**config.mk**
```make
export PLATFORM = ihp-sg13g2
export DESIGN_NAME = r22sdf_ctrl
export DESIGN_NICKNAME = d
export VERILOG_FILES = /design/src/rtl/r22sdf_ctrl.sv
export SDC_FILE = /design/constraint.sdc
export NUM_CORES = 1
export LEC_CHECK = 0
export BUFFER_PORTS_ARGS = -buffer_cell sg13g2_buf_1
export CAP_MARGIN = 20
export CORE_MARGIN = 35
export CORE_UTILIZATION = 45
export CTS_CLUSTER_DIAMETER = 100
export DETAILED_ROUTE_END_ITERATION = 8
export PLACE_DENSITY = 0.65
export SLEW_MARGIN = 30
export SYNTH_ARGS = -nofsm -noshare
export SYNTH_HDL_FRONTEND = slang
export SYNTH_SLANG_ARGS = --single-unit
```
**constraint.sdc**
```tcl
create_clock -name sys_clk -period 1.71 [get_ports sys_clk]
set_input_delay 0.342 -clock sys_clk [delete_from_list [all_inputs] [get_ports sys_clk]]
set_output_delay 0.342 -clock sys_clk [all_outputs]
set_load 0.03 [all_outputs]
```
**src/rtl/r22sdf_ctrl.sv**
```systemverilog
// r22sdf_ctrl: sequencing for a radix-2^2 single-path delay-feedback FFT (selects, twiddle addresses, framing).
// Define R22SDF_CTRL_FLUSH_EN to compile in the FLUSH state that self-drains the pipeline after an input gap.
module r22sdf_ctrl #(
    parameter int FFT_LOG2 = 8,
    parameter int TW_LAT   = 1
) (
    input  logic                                 sys_clk,
    input  logic                                 sys_nrst,
    input  logic                                 sys_en,
    input  logic                                 din_valid,
    input  logic                                 din_sof,
    output logic                                 pipe_en,
    output logic [FFT_LOG2/2-1:0]                bf2i_sel,
    output logic [FFT_LOG2/2-1:0]                bf2ii_sel,
    output logic [FFT_LOG2/2-1:0]                bf2ii_swap,
    output logic [(FFT_LOG2/2-1)*FFT_LOG2-1:0]   tw_addr,
    output logic                                 dout_valid,
    output logic                                 dout_sof,
    output logic                                 busy
);

    localparam int N     = 1 << FFT_LOG2;
    localparam int S     = FFT_LOG2 / 2;
    // The last stage has no twiddle multiplier, so its latency is not added to the output offset.
    localparam int A_OUT = N - 1 + (S - 1) * TW_LAT;
    localparam logic [FFT_LOG2:0]   A_OUT_E  = (FFT_LOG2 + 1)'(A_OUT);
    localparam logic [FFT_LOG2-1:0] A_OUT_PH = FFT_LOG2'(A_OUT % N);

    function automatic int stage_off(input int s);
        return N - (N >> (2 * s)) + s * TW_LAT;
    endfunction

    typedef enum logic [1:0] {
        IDLE,
        FILL,
        RUN
`ifdef R22SDF_CTRL_FLUSH_EN
        ,
        FLUSH
`endif
    } state_t;

    state_t              state, state_nxt;
    logic [FFT_LOG2-1:0] ph;
    logic [FFT_LOG2:0]   elapsed;
    logic [FFT_LOG2-1:0] k_ph;
    logic [FFT_LOG2:0]   k_el;
    logic                reached;
    logic                flushing;

    logic [S-1:0]                bf2i_nxt, bf2ii_nxt, swap_nxt;
    logic [(S-1)*FFT_LOG2-1:0]   tw_nxt;

    // A new frame always restarts the phase at zero; elapsed saturates once the output is reached.
    always_comb begin
        k_ph    = (state == IDLE) ? '0 : ph;
        k_el    = (state == IDLE) ? '0 : elapsed;
        reached = (state != IDLE) && (elapsed == A_OUT_E);
    end

`ifdef R22SDF_CTRL_FLUSH_EN
    localparam logic [FFT_LOG2:0] FLUSH_LAST = A_OUT_E - 1'b1;
    logic [FFT_LOG2:0] flush_cnt;
    logic              gap;
    assign flushing = (state == FLUSH);
    assign gap      = sys_en & ~din_valid & (ph == '0);
`else
    assign flushing = 1'b0;
`endif

    assign pipe_en = sys_nrst & sys_en &
                     ((din_valid & ((state != IDLE) | din_sof)) | flushing);

    always_comb begin
        state_nxt = state;
        case (state)
            IDLE: if (pipe_en) state_nxt = FILL;
            FILL: begin
                if (pipe_en && reached) state_nxt = RUN;
`ifdef R22SDF_CTRL_FLUSH_EN
                else if (gap) state_nxt = FLUSH;
`endif
            end
            RUN: begin
`ifdef R22SDF_CTRL_FLUSH_EN
                if (gap) state_nxt = FLUSH;
`endif
            end
`ifdef R22SDF_CTRL_FLUSH_EN
            FLUSH: if (pipe_en && flush_cnt == FLUSH_LAST) state_nxt = IDLE;
`endif
            default: state_nxt = IDLE;
        endcase
    end

    always_ff @(posedge sys_clk) begin
        if (!sys_nrst) begin
            state <= IDLE;
        end else if (sys_en) begin
            state <= state_nxt;
        end
    end

    // Each element's counter is the global phase minus that element's arrival offset, modulo its span.
    for (genvar s = 0; s < S; s++) begin : g_stage
        localparam int W = FFT_LOG2 - 2 * s;
        localparam logic [FFT_LOG2-1:0] OFF_I  = FFT_LOG2'(stage_off(s) % N);
        localparam logic [FFT_LOG2-1:0] OFF_II = FFT_LOG2'((stage_off(s) + (N >> (2 * s + 1))) % N);
        logic [1:0] top_ii;
        assign top_ii       = 2'((k_ph - OFF_II) >> (W - 2));
        assign bf2i_nxt[s]  = 1'((k_ph - OFF_I) >> (W - 1));
        assign bf2ii_nxt[s] = top_ii[0];
        assign swap_nxt[s]  = top_ii[1] & ~top_ii[0];

        if (s < S - 1) begin : g_tw
            localparam logic [FFT_LOG2-1:0] OFF_T =
                FFT_LOG2'((stage_off(s) + 3 * (N >> (2 * s + 2))) % N);
            logic [W-1:0]        ct;
            logic [FFT_LOG2-1:0] q, m;
            assign ct = W'(k_ph - OFF_T);
            assign q  = FFT_LOG2'({ct[W-2], ct[W-1]});
            assign m  = FFT_LOG2'(ct[W-3:0]);
            assign tw_nxt[s*FFT_LOG2 +: FFT_LOG2] = (q * m) << (2 * s);
        end
    end

    always_ff @(posedge sys_clk) begin
        if (!sys_nrst) begin
            ph         <= '0;
            elapsed    <= '0;
            bf2i_sel   <= '0;
            bf2ii_sel  <= '0;
            bf2ii_swap <= '0;
            tw_addr    <= '0;
            dout_valid <= 1'b0;
            dout_sof   <= 1'b0;
            busy       <= 1'b0;
        end else if (sys_en) begin
            busy       <= (state_nxt != IDLE);
            dout_valid <= pipe_en & reached;
            dout_sof   <= pipe_en & reached & (k_ph == A_OUT_PH);
            if (pipe_en) begin
                ph         <= k_ph + 1'b1;
                elapsed    <= (k_el == A_OUT_E) ? A_OUT_E : k_el + 1'b1;
                bf2i_sel   <= bf2i_nxt;
                bf2ii_sel  <= bf2ii_nxt;
                bf2ii_swap <= swap_nxt;
                tw_addr    <= tw_nxt;
            end
        end
    end

`ifdef R22SDF_CTRL_FLUSH_EN
    always_ff @(posedge sys_clk) begin
        if (!sys_nrst) begin
            flush_cnt <= '0;
        end else if (sys_en) begin
            if (state == FLUSH) flush_cnt <= flush_cnt + 1'b1;
            else                flush_cnt <= '0;
        end
    end
`endif

endmodule

```
# After elaboration in Yosys (flattened, before gate mapping)
# Index checks and enable logic that the tools add are counted.
[totals] rom_bits=0 latch_bits=0 mem_count=0 ram_bits=0 out_inout_bits=40 elab_cells=56 regBits=52 in_bits=5
[classes] magnitude_cmp=0 reduce_logical=6 div=0 eq_ne=5 shifts=0 n_bitwise=14 add_sub_neg=12 multipliers=3 mux=6
[ops] op="$eq 9x9->1 const B" count=2
[ops] op="$mux 9" count=2
[ops] op="$sub 8x8->8 const B" count=2
[ops] op="$sub 6x6->6 const B" count=2
[ops] op="$add 9x1->9 const B" count=1
[ops] op="$and 1x1->1" count=9
[ops] op="$add 8x1->8 const B" count=1
[ops] op="$eq 8x2->1 const B" count=1
[ops] op="$mul 2x6->8" count=1
[ops] op="$mux 8" count=1
[ops] op="$sub 4x4->4 const B" count=2
[ops] op="$mul 2x4->6" count=1
[ops] op="$pmux 2 s3" count=1
[ops] op="$sub 6x1->6 const B" count=1
[ops] op="$mul 2x2->4" count=1
[ops] op="$mux 2" count=2
[ops] op="$not 1->1" count=4
[ops] op="$reduce_bool 2->1" count=2
[ops] op="$sub 4x2->4 const B" count=1
[ops] op="$eq 2x1->1 const B" count=1
[ops] op="$eq 2x2->1 const B" count=1
[ops] op="$logic_and 1x1->1" count=2
[ops] op="$logic_not 2->1" count=1
[ops] op="$reduce_and 2->1" count=1
[ops] op="other kinds (3)" count=3

# Longest topological paths before layout
# Gate-level depths: netlist of run 1.
[depth] ltp_word=8 depth_mapped=8 mapped_depth_nobuf=6

# Worst setup path before layout of run 1
# OpenSTA, ideal clock, no wires.
[synth_path] path_type="input to output" start="input sys_nrst" end="output pipe_en" setup_slack_ns=0.486 required_ns=1.368 path_buffers=2 stages=5 arrival_time_ns=0.882 path_cell_list="buf_2 and3_1 o21ai_1 inv_2 buf_2"
[synth_between] elab_chain_cells=2
[synth_rtl] element="start, declared" line="8" source="input logic sys_nrst,"
[synth_rtl] element="$and 1x1->1 (2 in a row)" line="71" source="assign pipe_en = sys_nrst & sys_en &"
[synth_rtl] element="end, declared" line="12" source="output logic pipe_en,"
# Every way passes these cells.

# Worst setup path after layout of run 1
[layout_path] start="register state[0]" end="output pipe_en"
[layout_between] elab_chain_cells=4
[layout_rtl] element="start, declared" line="43" source="state_t state, state_nxt;"
[layout_rtl] element="start signal, assigned" line="100" source="state <= state_nxt;"
[layout_rtl] element="$reduce_bool 2->1" line="72" source="((din_valid & ((state != IDLE) | din_sof)) | flushing);"
[layout_rtl] element="$or 1x1->1" line="72"
[layout_rtl] element="$and 1x1->1" line="72"
[layout_rtl] element="$and 1x1->1" line="71"
# Every way passes these cells.

==> summary.txt, run 1 <==
CTS
  – Root Driver: buf_4
  – Maximum buffer depth of the clock tree: 2
  – Clock sinks: 50
  – Clk Latency, worst-skew pair: 0.24 ns
  – CTS resizes: 0
  – Cts bufs inserted: 9
  – Reg clk slew, reported paths: 0.05 ns
  – # H-tree levels: 3
  – CTS tree: built

Synth
  – Synth top area share: 41.9%
  – Yosys top cell by area: dfrbpq_1
  – Yosys warning count: 1
  – Syn Inst Count: 417
  – #FFs+latches synth: 50
  – Largest cells by area after synthesis: dfrbpq_1 42%, o21ai_1 7.1%, nor2_1 7.0%
  – Synthesized area: 5850 µm²
  – Avg Cell Area, Syn: 14.0 µm²
  – Sequential element share of the synthesized area: 41.9%
  – Netlist cell types: 34

Layout
  – Seq. cell area: 2450 µm²
  – Antenna Diode Count: 0
  – Finished Core Util: 53.8%
  – Syn-to-layout area delta: 14.6%
  – FILL cells: 767
  – Multi-input gate area: 2900 µm²
  – Nets@finish: 536
  – Fraction of layout cells with a size suffix above 1: 2.80%

Worst setup path
  – Startpoint type of the worst setup path: flop
  – FF-to-FF Start: state[0]
  – Crit Path Category: reg -> out
  – Arrival time at the worst endpoint: 1.14 ns
  – R2R Path End: tw_addr[14]
  – Crit path to: pipe_en
  – Worst Setup SP: state[0]
  – WP data required: 1.37 ns
  – Max FO, Critical Path: 8
  – R2r setup slk: 0.29 ns
  – Worst r2r path cells: 7
  – Crit path capture type: output pin

Timing
  – Worst Max-Slew Pin Slew: 0.328 ns
  – Rel. slew slack: 86.9%
  – Final Skew: 0.0115 ns
  – Setup_tns: 0 ns
  – Crit path time final: 1.48 ns
  – Final-report setup violation count: 0
  – Final hold vios: 0
  – Period utilization: 86.4%
  – Fmax: 0.677 GHz
  – RSZ-0062 raised after global routing: false
  – Setup ws final: 0.232 ns
  – Pins Over Slew Limit: 0
  – Max-fanout violation count: 0

Detailed routing
  – 1st-iter DRT viols: 145
  – DR vias/cell: 6.05
  – Metal4 WL: 504 µm
  – WL Metal2: 5.99 mm
  – Drt first pass iters: 4
  – Via Count: 3,236
  – DR WL Metal3: 7.09 mm
  – DRT Wirelength: 13.6 mm
  – Routed Antenna Nets: 0
  – WL/cell: 25.5 µm
  – DRC Markers: 0

Floorplanning
  – # Taps: 0
  – Row cnt: 29
  – Full die area: 33,900 µm²
  – Chip Width: 184 µm
  – Initial core utilization: 46.9%
  – Core ar.: 12,500 µm²
  – Die Y: 184 µm
  – # IOs: 45

Global route
  – Initial antenna violation count: 0
  – First-pass GRT wire length: 21.2 mm
  – GR Util All Layers: 5.35%
  – Remaining Overflow, GRT: 0
  – Largest net degree at the start of global routing: 9
  – Vias in the first global route: 3,298

Placed design
  – Port bufs: 38
  – Post-DP HPWL: 11.0 mm
  – Routability cong.: 0.501
  – Pre-CTS setup slack: 0.184 ns

Hold path
  – Worst Hold Depth: 2
  – Min-delay worst type: reg -> reg

Run status
  – Status: finished, final reports clean

Power and ir drop
  – Final Power: 2.16 mW
  – Power Dens Cells: 323 nW/µm²
  – Max rail drop VDD: 5040 µV
  – Leakage: 373 nW

Run
  – Max cap viols: 0
cells by family after synthesis:
kind of cell              Yosys count  synth area share, %
buffers and inverters              62                 8.22
and+or+nand+nor                   174                 26.1
muxes                               7                 2.17
other                               2                0.248
DFF                                50                 41.9
xor gates and xnor gates            6                 1.49
AOI/OAI and AO/OA                 116                 19.8
area by class of cell:
type                    instances  area share (%)
clock buffers                   9            1.95
clock inverters                 6           0.487
inverters                      17            1.41
multi-input cells             303            43.3
flip-flops and latches         50            36.5
tie cells                      56            6.06
repair buffers                 94            10.3
per-stage QoR:
stage / std cells / instance area [µm²] / hold WS, ns
3_3_place_gp: 519 / 6530 / 0.286
3_5_place_dp: 519 / 6530 / 0.284
6_report: 535 / 6700 / 0.291
4_1_cts: 534 / 6700 / 0.298
5_1_grt: 535 / 6700 / 0.306
2_1_floorplan: 471 / 6240 / 0.300
layer usage:
metal | global-route usage [%] | vias to the layer above | share of wire, %
Metal5 | 0 | - | 0.32
Metal4 | 0 | 3 | 3.7
Metal3 | 9.89 | 76 | 52
Metal2 | 11.6 | 1492 | 44
Metal1 | - | 1665 | -
flip-flops by register name (all words and copies together) (netlist names):
register    cells
busy            1
ph              8
state           2
bf2i_sel        3
dout_sof        1
bf2ii_swap      4
elapsed         9
bf2ii_sel       3
tw_addr        18
dout_valid      1
where the power goes:
part	switching [mW]	total (mW)	internal, mW
Clock	0.264	0.469	0.205
Combinational	0.0789	0.103	0.0242
Sequential	0.00479	1.59	1.59
Total	0.348	2.16	1.82
worst max-delay path: stages, from the launching register on:
cell and delay, ns:
dfrbpq_1 0.25, or2_1 0.24, o21ai_1 0.17, inv_2 0.09, buf_1 0.17
cells in the final DEF (no fill, tap or decap), types with 2 or more instances in the layout:
cell	Yosys	layout
a21o_1	9	9
a21oi_1	29	29
a221oi_1	5	5
a22oi_1	27	27
and2_1	10	10
and3_1	5	5
and4_1	2	2
buf_1	29	91
buf_2	12	3
buf_4	3	9
dfrbpq_1	50	50
inv_1	16	22
mux2_1	7	7
nand2_1	21	21
nand2b_1	10	10
nand3_1	16	16
nand4_1	7	7
nor2_1	56	56
nor2b_1	8	8
nor3_1	23	23
nor4_1	6	6
o21ai_1	46	46
or2_1	3	3
or3_1	2	2
or4_1	2	2
tiehi	1	50
tielo	1	6
xnor2_1	4	4
xor2_1	2	2
synth_stat cells (all sizes together):
library cell / n
nor2b: 8
and2: 10
or4: 2
and4: 2
buf: 45
inv: 17
or2: 3
nor4: 7
nand3: 16
nand2: 21
dfrbpq: 50
a21o: 9
a22oi: 27
tiehi: 1
mux2: 7
nor3: 23
a221oi: 5
and3: 5
nand4: 7
nand2b: 10
nand3b: 1
xor2: 2
a21oi: 29
o21ai: 46
tielo: 1
xnor2: 4
nor2: 57
or3: 2
how the worst min path moves through the flow:
stage                from         end  slack (ns)
5_1_grt        tw_addr[4]  tw_addr[4]        0.31
6_report       tw_addr[4]  tw_addr[4]        0.29
3_5_place_dp   tw_addr[4]  tw_addr[4]        0.28
4_1_cts        tw_addr[4]  tw_addr[4]        0.30
2_1_floorplan  elapsed[6]  elapsed[6]        0.30
3_3_place_gp   tw_addr[4]  tw_addr[4]        0.29
timing repair:
action	4_1_cts	5_1_grt
setup buffers	0	1
hold endpoints to repair	0	0
setup endpoints to repair	0	1
hold buffers	0	0
Power figures use the tool's default switching activity.
==> run 2: changes to the inputs <==
--- a/config.mk
+++ b/config.mk
@@ -11,7 +11,7 @@
 export CORE_UTILIZATION = 45
 export CTS_CLUSTER_DIAMETER = 100
 export DETAILED_ROUTE_END_ITERATION = 8
-export PLACE_DENSITY = 0.65
+export PLACE_DENSITY = 0.7
 export SLEW_MARGIN = 30
 export SYNTH_ARGS = -nofsm -noshare
 export SYNTH_HDL_FRONTEND = slang
==> run 2 against run 1 <==
Global-route usage shrank 0.063 points. Die area unchanged. Via count shrank 0.56%. Clock skew shrank 0.0032 ns. Worst hold slack gained 0.0070 ns. Highest routed layer is now Metal4.
==> summary.txt, run 2 (same netlist as run 1, synthesis figures left out) <==
Placed design
  – Cell total after placement: 519 (unchanged)
  – Routability cong.: 0.510 (was 0.501)
  – Post-DP HPWL: 10.8 mm (was 11.0 mm)
  – Port bufs: 38 (unchanged)

CTS
  – Reg clk slew, reported paths: 0.06 ns (was 0.05 ns)
  – Clk Latency, worst-skew pair: 0.24 ns (about the same)
  – # H-tree levels: 3 (unchanged)
  – Cts bufs inserted: 9 (unchanged)
  – CTS resizes: 0 (unchanged)
  – Maximum buffer depth of the clock tree: 2 (unchanged)
  – Hold-fix buffer count after cts: 0 (unchanged)
  – CTS tree: built (unchanged)
  – Clock sinks: 50 (unchanged)
  – Post-CTS setup buffers: 0 (unchanged)
  – Root Driver: buf_4 (unchanged)

Worst setup path
  – Max FO, Critical Path: 8 (unchanged)
  – Max incr delay on CP: 0.26 ns (was 0.25 ns)
  – Worst r2r path cells: 7 (unchanged)
  – Startpoint type of the worst setup path: flop (unchanged)
  – Crit path depth: 7 (was 4)
  – Cell Chain, Critical Path: or2_1, o21ai_1, buf_1, buf_1, buf_1, a21oi_1, nor2_1 (was or2_1, o21ai_1, inv_2, buf_1)
  – Most Frequent Cell on Critical Path: buf_1
  – WP data required: 1.83 ns (was 1.37 ns)
  – FF-to-FF Start: state[1] (was state[0])
  – Worst Setup SP: state[1] (was state[0])
  – Arrival time at the worst endpoint: 1.61 ns (was 1.14 ns)
  – Count of buffer and inverter cells on the critical path: 3 (was 2)
  – Crit path capture type: flop (was output pin)
  – Crit Path Category: reg -> reg (was reg -> out)
  – Top delay family on crit path: buffers and inverters (unchanged)
  – CP max stage cell: dfrbpq_1 (unchanged)

Hold path
  – Min-delay worst type: reg -> reg (unchanged)
  – Hold_sp: tw_addr[4] (unchanged)
  – Worst Hold Depth: 2 (unchanged)

Layout
  – Commonest non-fill, non-tap cell in the layout: buf_1 (unchanged)
  – FILL cells: 748 (was 767)
  – Max reg flops: 18 (unchanged)
  – Syn-to-layout area delta: 14.6% (about the same)
  – Non-filler cells, final: 534 (was 535)
  – Nets@finish: 535 (was 536)
  – Antenna Diode Count: 0 (unchanged)
  – Biggest register: tw_addr (unchanged)
  – Multi-input gate area: 2900 µm² (unchanged)
  – Finished Core Util: 53.7% (was 53.8%)
  – Largest registers: tw_addr (18), elapsed (9), ph (8) (unchanged)
  – Seq. cell area: 2450 µm² (unchanged)
  – Fraction of layout cells with a size suffix above 1: 2.81% (was 2.80%)
  – Commonest non-fill, non-tap cells in the layout: 90 x buf_1, 56 x nor2_1, 50 x dfrbpq_1, 50 x tiehi, 46 x o21ai_1 (was 91 x buf_1, 56 x nor2_1, 50 x dfrbpq_1, 50 x tiehi, 46 x o21ai_1)

Global route
  – Vias in the first global route: 3,247 (was 3,298)
  – Largest net degree at the start of global routing: 9 (unchanged)
  – First-pass GRT wire length: 20.9 mm (was 21.2 mm)
  – Initial antenna violation count: 0 (unchanged)
  – Remaining Overflow, GRT: 0 (unchanged)
  – GR Util All Layers: 5.29% (was 5.35%)

Detailed routing
  – Drt first pass iters: 4 (unchanged)
  – 1st-iter DRT viols: 181 (was 145)
  – WL/cell: 25.1 µm (was 25.5 µm)
  – Routed Antenna Nets: 0 (unchanged)
  – Via Count: 3,218 (was 3,236)
  – DRT Wirelength: 13.4 mm (was 13.6 mm)
  – DR vias/cell: 6.03 (was 6.05)
  – DRC Markers: 0 (unchanged)

Timing
  – Worst Max-Slew Pin Slew: 0.319 ns (was 0.328 ns)
  – Rel. slew slack: 87.3% (was 86.9%)
  – RSZ-0062 raised after global routing: false (unchanged)
  – Pins Over Slew Limit: 0 (unchanged)
  – Final Skew: 0.00835 ns (was 0.0115 ns)
  – Max-fanout violation count: 0 (unchanged)
  – Setup_tns: 0 ns (unchanged)
  – Period utilization: 87.3% (was 86.4%)
  – Crit path time final: 1.49 ns (was 1.48 ns)
  – Final-report setup violation count: 0 (unchanged)
  – Fmax: 0.670 GHz (was 0.677 GHz)
  – Final hold vios: 0 (unchanged)

Floorplanning
  – Chip Width: 184 µm (unchanged)
  – # Taps: 0 (unchanged)
  – Full die area: 33,900 µm² (unchanged)
  – # IOs: 45 (unchanged)
  – Core ar.: 12,500 µm² (unchanged)
  – Die Y: 184 µm (unchanged)
  – Initial core utilization: 46.9% (unchanged)
  – Row cnt: 29 (unchanged)

Power and ir drop
  – Max rail drop VDD: 4440 µV (was 5040 µV)
  – Leakage: 378 nW (was 373 nW)
  – Power Dens Cells: 323 nW/µm² (about the same)

Run
  – Max cap viols: 0 (unchanged)

Run status
  – Status: finished, final reports clean (unchanged)
==> run 2: changes by cell type in the layout (fill, tap and decap cells not counted), sizes merged <==
cell  previous run  this run
buf            103       102
==> run 2: area by class of cell <==
| type | count | area share [%] |
|---|---|---|
| Inverter | 17 | 1.41 |
| Clock inverter | 6 | 0.487 |
| Sequential cell | 50 | 36.5 |
| Clock buffer | 9 | 1.95 |
| Tie cell | 56 | 6.06 |
| Multi-Input combinational cell | 303 | 43.3 |
| Timing Repair Buffer | 93 | 10.2 |
==> run 2: path summary, 6_finish.rpt <==
check	slack [ns]	endpoint
worst max register to register	0.22	tw_addr[23]
worst min-delay path	0.30	tw_addr[4]
worst max-delay path	0.22	tw_addr[23]
worst min register to register	0.30	tw_addr[4]
==> run 2: per-layer routing <==
layer	up-vias	wire length, µm	GRT usage (%)	part of all wire [%]
Metal1	1666	-	-	-
Metal2	1453	6150	12.1	46
Metal5	-	0	0	0
Metal4	0	532	0	4.0
Metal3	99	6700	9.29	50
==> run 2: worst min-delay path, cell delays in order (launching register included) <==
cell and delay (ns):
dfrbpq_1 0.18, nand3_1 0.04, o21ai_1 0.04
==> run 2: where the power goes <==
part           internal, mW  switching, mW  total [mW]
clock network         0.205          0.268       0.473
registers              1.59        0.00445        1.59
logic                0.0253         0.0789       0.104
==> run 2: through the flow <==
stage | worst slack (ns) | hold slack [ns] | total power, mW | area [µm²]
after floorplan | 0.486 | 0.300 | 1.69 | 6240
after global placement | 0.215 | 0.282 | 1.71 | 6540
after detailed placement | 0.129 | 0.287 | 1.72 | 6540
after CTS | 0.208 | 0.302 | 2.18 | 6700
after global routing | 0.0838 | 0.319 | 2.24 | 6700
final | 0.218 | 0.298 | 2.17 | 6700
==> run 3: changes to the inputs <==
--- a/config.mk
+++ b/config.mk
@@ -7,11 +7,12 @@
 export LEC_CHECK = 0
 export BUFFER_PORTS_ARGS = -buffer_cell sg13g2_buf_1
 export CAP_MARGIN = 20
-export CORE_MARGIN = 35
+export CORE_MARGIN = 18
 export CORE_UTILIZATION = 45
 export CTS_CLUSTER_DIAMETER = 100
 export DETAILED_ROUTE_END_ITERATION = 8
 export PLACE_DENSITY = 0.7
+export REMOVE_ABC_BUFFERS = 1
 export SLEW_MARGIN = 30
 export SYNTH_ARGS = -nofsm -noshare
 export SYNTH_HDL_FRONTEND = slang
==> run 3 against run 2 <==
Sequential cell count unchanged. Combinational power about the same. Total power rose by 0.27%. Register-to-register slack gained 0.12 ns. Via count rose by 1.5%. Global-route usage up 2.6 points. Clock-buffer cell count is the same. Sequential power hardly changed. Worst hold slack improved by 0.0012 ns.
==> summary.txt, run 3 (same netlist as run 1, synthesis figures left out) <==
Layout
  – Max reg flops: 18 (unchanged)
  – Commonest non-fill, non-tap cells in the layout: 89 x buf_1, 56 x nor2_1, 50 x dfrbpq_1, 50 x tiehi, 46 x o21ai_1 (was 90 x buf_1, 56 x nor2_1, 50 x dfrbpq_1, 50 x tiehi, 46 x o21ai_1)
  – Seq. cell area: 2450 µm² (unchanged)
  – Nets@finish: 536 (was 535)
  – Fraction of layout cells with a size suffix above 1: 3.18% (was 2.81%)
  – Multi-input gate area: 2900 µm² (unchanged)
  – FILL cells: 751 (was 748)
  – Syn-to-layout area delta: 15.0% (was 14.6%)
  – Commonest non-fill, non-tap cell in the layout: buf_1 (unchanged)
  – Biggest register: tw_addr (unchanged)
  – Antenna Diode Count: 0 (unchanged)
  – Largest registers: tw_addr (18), elapsed (9), ph (8) (unchanged)

Timing
  – Final Skew: 0.00972 ns (was 0.00835 ns)
  – Final hold vios: 0 (unchanged)
  – Final-report setup violation count: 0 (unchanged)
  – Crit path time final: 1.49 ns (about the same)
  – Max-fanout violation count: 0 (unchanged)
  – Period utilization: 87.2% (was 87.3%)
  – Hold_ws: 0.299 ns (was 0.298 ns)
  – Fmax: 0.671 GHz (was 0.670 GHz)
  – Rel. slew slack: 88.7% (was 87.3%)
  – Pins Over Slew Limit: 0 (unchanged)
  – RSZ-0062 raised after global routing: false (unchanged)
  – Worst Max-Slew Pin Slew: 0.282 ns (was 0.319 ns)

CTS
  – CTS resizes: 0 (unchanged)
  – Maximum buffer depth of the clock tree: 2 (unchanged)
  – Reg clk slew, reported paths: 0.05 ns (was 0.06 ns)
  – Root Driver: buf_4 (unchanged)
  – # H-tree levels: 3 (unchanged)
  – Clk Latency, worst-skew pair: 0.24 ns (about the same)
  – Hold-fix buffer count after cts: 0 (unchanged)
  – Clock sinks: 50 (unchanged)
  – Post-CTS setup buffers: 0 (unchanged)
  – CTS tree: built (unchanged)
  – Cts bufs inserted: 9 (unchanged)

Floorplanning
  – Row cnt: 29 (unchanged)
  – Full die area: 22,500 µm² (was 33,900 µm²)
  – Die Y: 150 µm (was 184 µm)
  – Initial core utilization: 47.1% (was 46.9%)
  – # Taps: 0 (unchanged)
  – Core ar.: 12,400 µm² (was 12,500 µm²)
  – # IOs: 45 (unchanged)
  – Chip Width: 150 µm (was 184 µm)

Power and ir drop
  – Final Power: 2.17 mW (about the same)
  – Power Dens Cells: 323 nW/µm² (about the same)
  – Leakage: 371 nW (was 378 nW)
  – Max rail drop VDD: 5470 µV (was 4440 µV)

Worst setup path
  – Startpoint type of the worst setup path: flop (unchanged)
  – Max FO, Critical Path: 7 (was 8)
  – Top delay family on crit path: buffers and inverters (unchanged)
  – Max incr delay on CP: 0.25 ns (was 0.26 ns)
  – WP data required: 1.37 ns (was 1.83 ns)
  – Crit path capture type: output pin (was flop)
  – Count of buffer and inverter cells on the critical path: 2 (was 3)
  – Crit Path Category: reg -> out (was reg -> reg)
  – Arrival time at the worst endpoint: 1.15 ns (was 1.61 ns)
  – Cell Chain, Critical Path: or2_1, o21ai_1, inv_2, buf_1 (was or2_1, o21ai_1, buf_1, buf_1, buf_1, a21oi_1, nor2_1)
  – CP max stage cell: dfrbpq_1 (unchanged)

Global route
  – Metal3 Use GR: 12.5% (was 9.29%)
  – Most used routing layer in global routing: Metal2 (unchanged)
  – Initial antenna violation count: 0 (unchanged)
  – GRT Metal4 Usage: 0.330% (was 0%)
  – Largest net degree at the start of global routing: 9 (unchanged)
  – Vias in the first global route: 3,259 (was 3,247)
  – Routing usage on Metal2: 19.5% (was 12.1%)
  – First-pass GRT wire length: 20.3 mm (was 20.9 mm)
  – GR Util All Layers: 7.89% (was 5.29%)
  – Remaining Overflow, GRT: 0 (unchanged)

Detailed routing
  – DRC Markers: 0 (unchanged)
  – DR vias/cell: 6.10 (was 6.03)
  – 1st-iter DRT viols: 238 (was 181)
  – Drt first pass iters: 5 (was 4)
  – DRT Wirelength: 12.7 mm (was 13.4 mm)
  – Routed Antenna Nets: 0 (unchanged)
  – WL/cell: 23.7 µm (was 25.1 µm)
  – Via Count: 3,266 (was 3,218)

Placed design
  – Post-DP HPWL: 10.0 mm (was 10.8 mm)
  – Port bufs: 38 (unchanged)
  – Routability cong.: 0.489 (was 0.510)

Run status
  – Status: finished, final reports clean (unchanged)

Run
  – Max cap viols: 0 (unchanged)

Hold path
  – Min-delay worst type: reg -> reg (unchanged)
## run 3: cell count changes in the layout (fill, tap and decap cells not counted), sizes merged
cell | previous run | this run
buf | 102 | 103
## run 3: worst register-to-register path, stage delays in order (launching register included)
cell and delay (ns):
dfrbpq_1 0.25, or2_1 0.17, o21ai_1 0.19, buf_8 0.13
buf_1 0.15, buf_1 0.19, nor3_1 0.08, a21oi_1 0.07
nor2_1 0.04
## run 3: routing by layer
layer,wire [µm],up-vias
Metal5,34,-
Metal4,607,4
Metal3,5640,111
Metal2,6390,1481
Metal1,-,1670
## run 3: power breakdown
group | switching (mW) | internal, mW | total [mW]
logic | 0.0788 | 0.0257 | 0.105
registers | 0.00480 | 1.59 | 1.59
clock network | 0.273 | 0.205 | 0.478
total | 0.357 | 1.82 | 2.17
## run 3: cell type report
cell class | count | area share [%]
Tie cell | 56 | 6.05
Multi-Input combinational cell | 303 | 43.2
Clock buffer | 9 | 1.94
Clock inverter | 6 | 0.486
Sequential cell | 50 | 36.4
Inverter | 17 | 1.40
Timing Repair Buffer | 94 | 10.5
## run 3: metrics by stage
step	utilization [%]	cell area [µm²]	setup WS [ns]	setup TNS, ns	cells
after floorplan	-	5850	-0.695	-16.80	426
after global placement	52.8	6560	0.227	0	520
after detailed placement	52.8	6560	0.152	0	520
after CTS	54.1	6720	0.202	0	535
after global routing	54.1	6720	0.118	0	535
final	54.1	6720	0.219	0	535
## run 3: path summary, 6_finish.rpt
path              depth (start not counted)           to        start  slack, ns
setup / recovery                          4      pipe_en     state[1]       0.22
hold / removal                            2  tw_addr[11]  tw_addr[11]       0.30
setup reg to reg                          8  tw_addr[22]     state[1]       0.34
hold reg to reg                           2  tw_addr[11]  tw_addr[11]       0.30
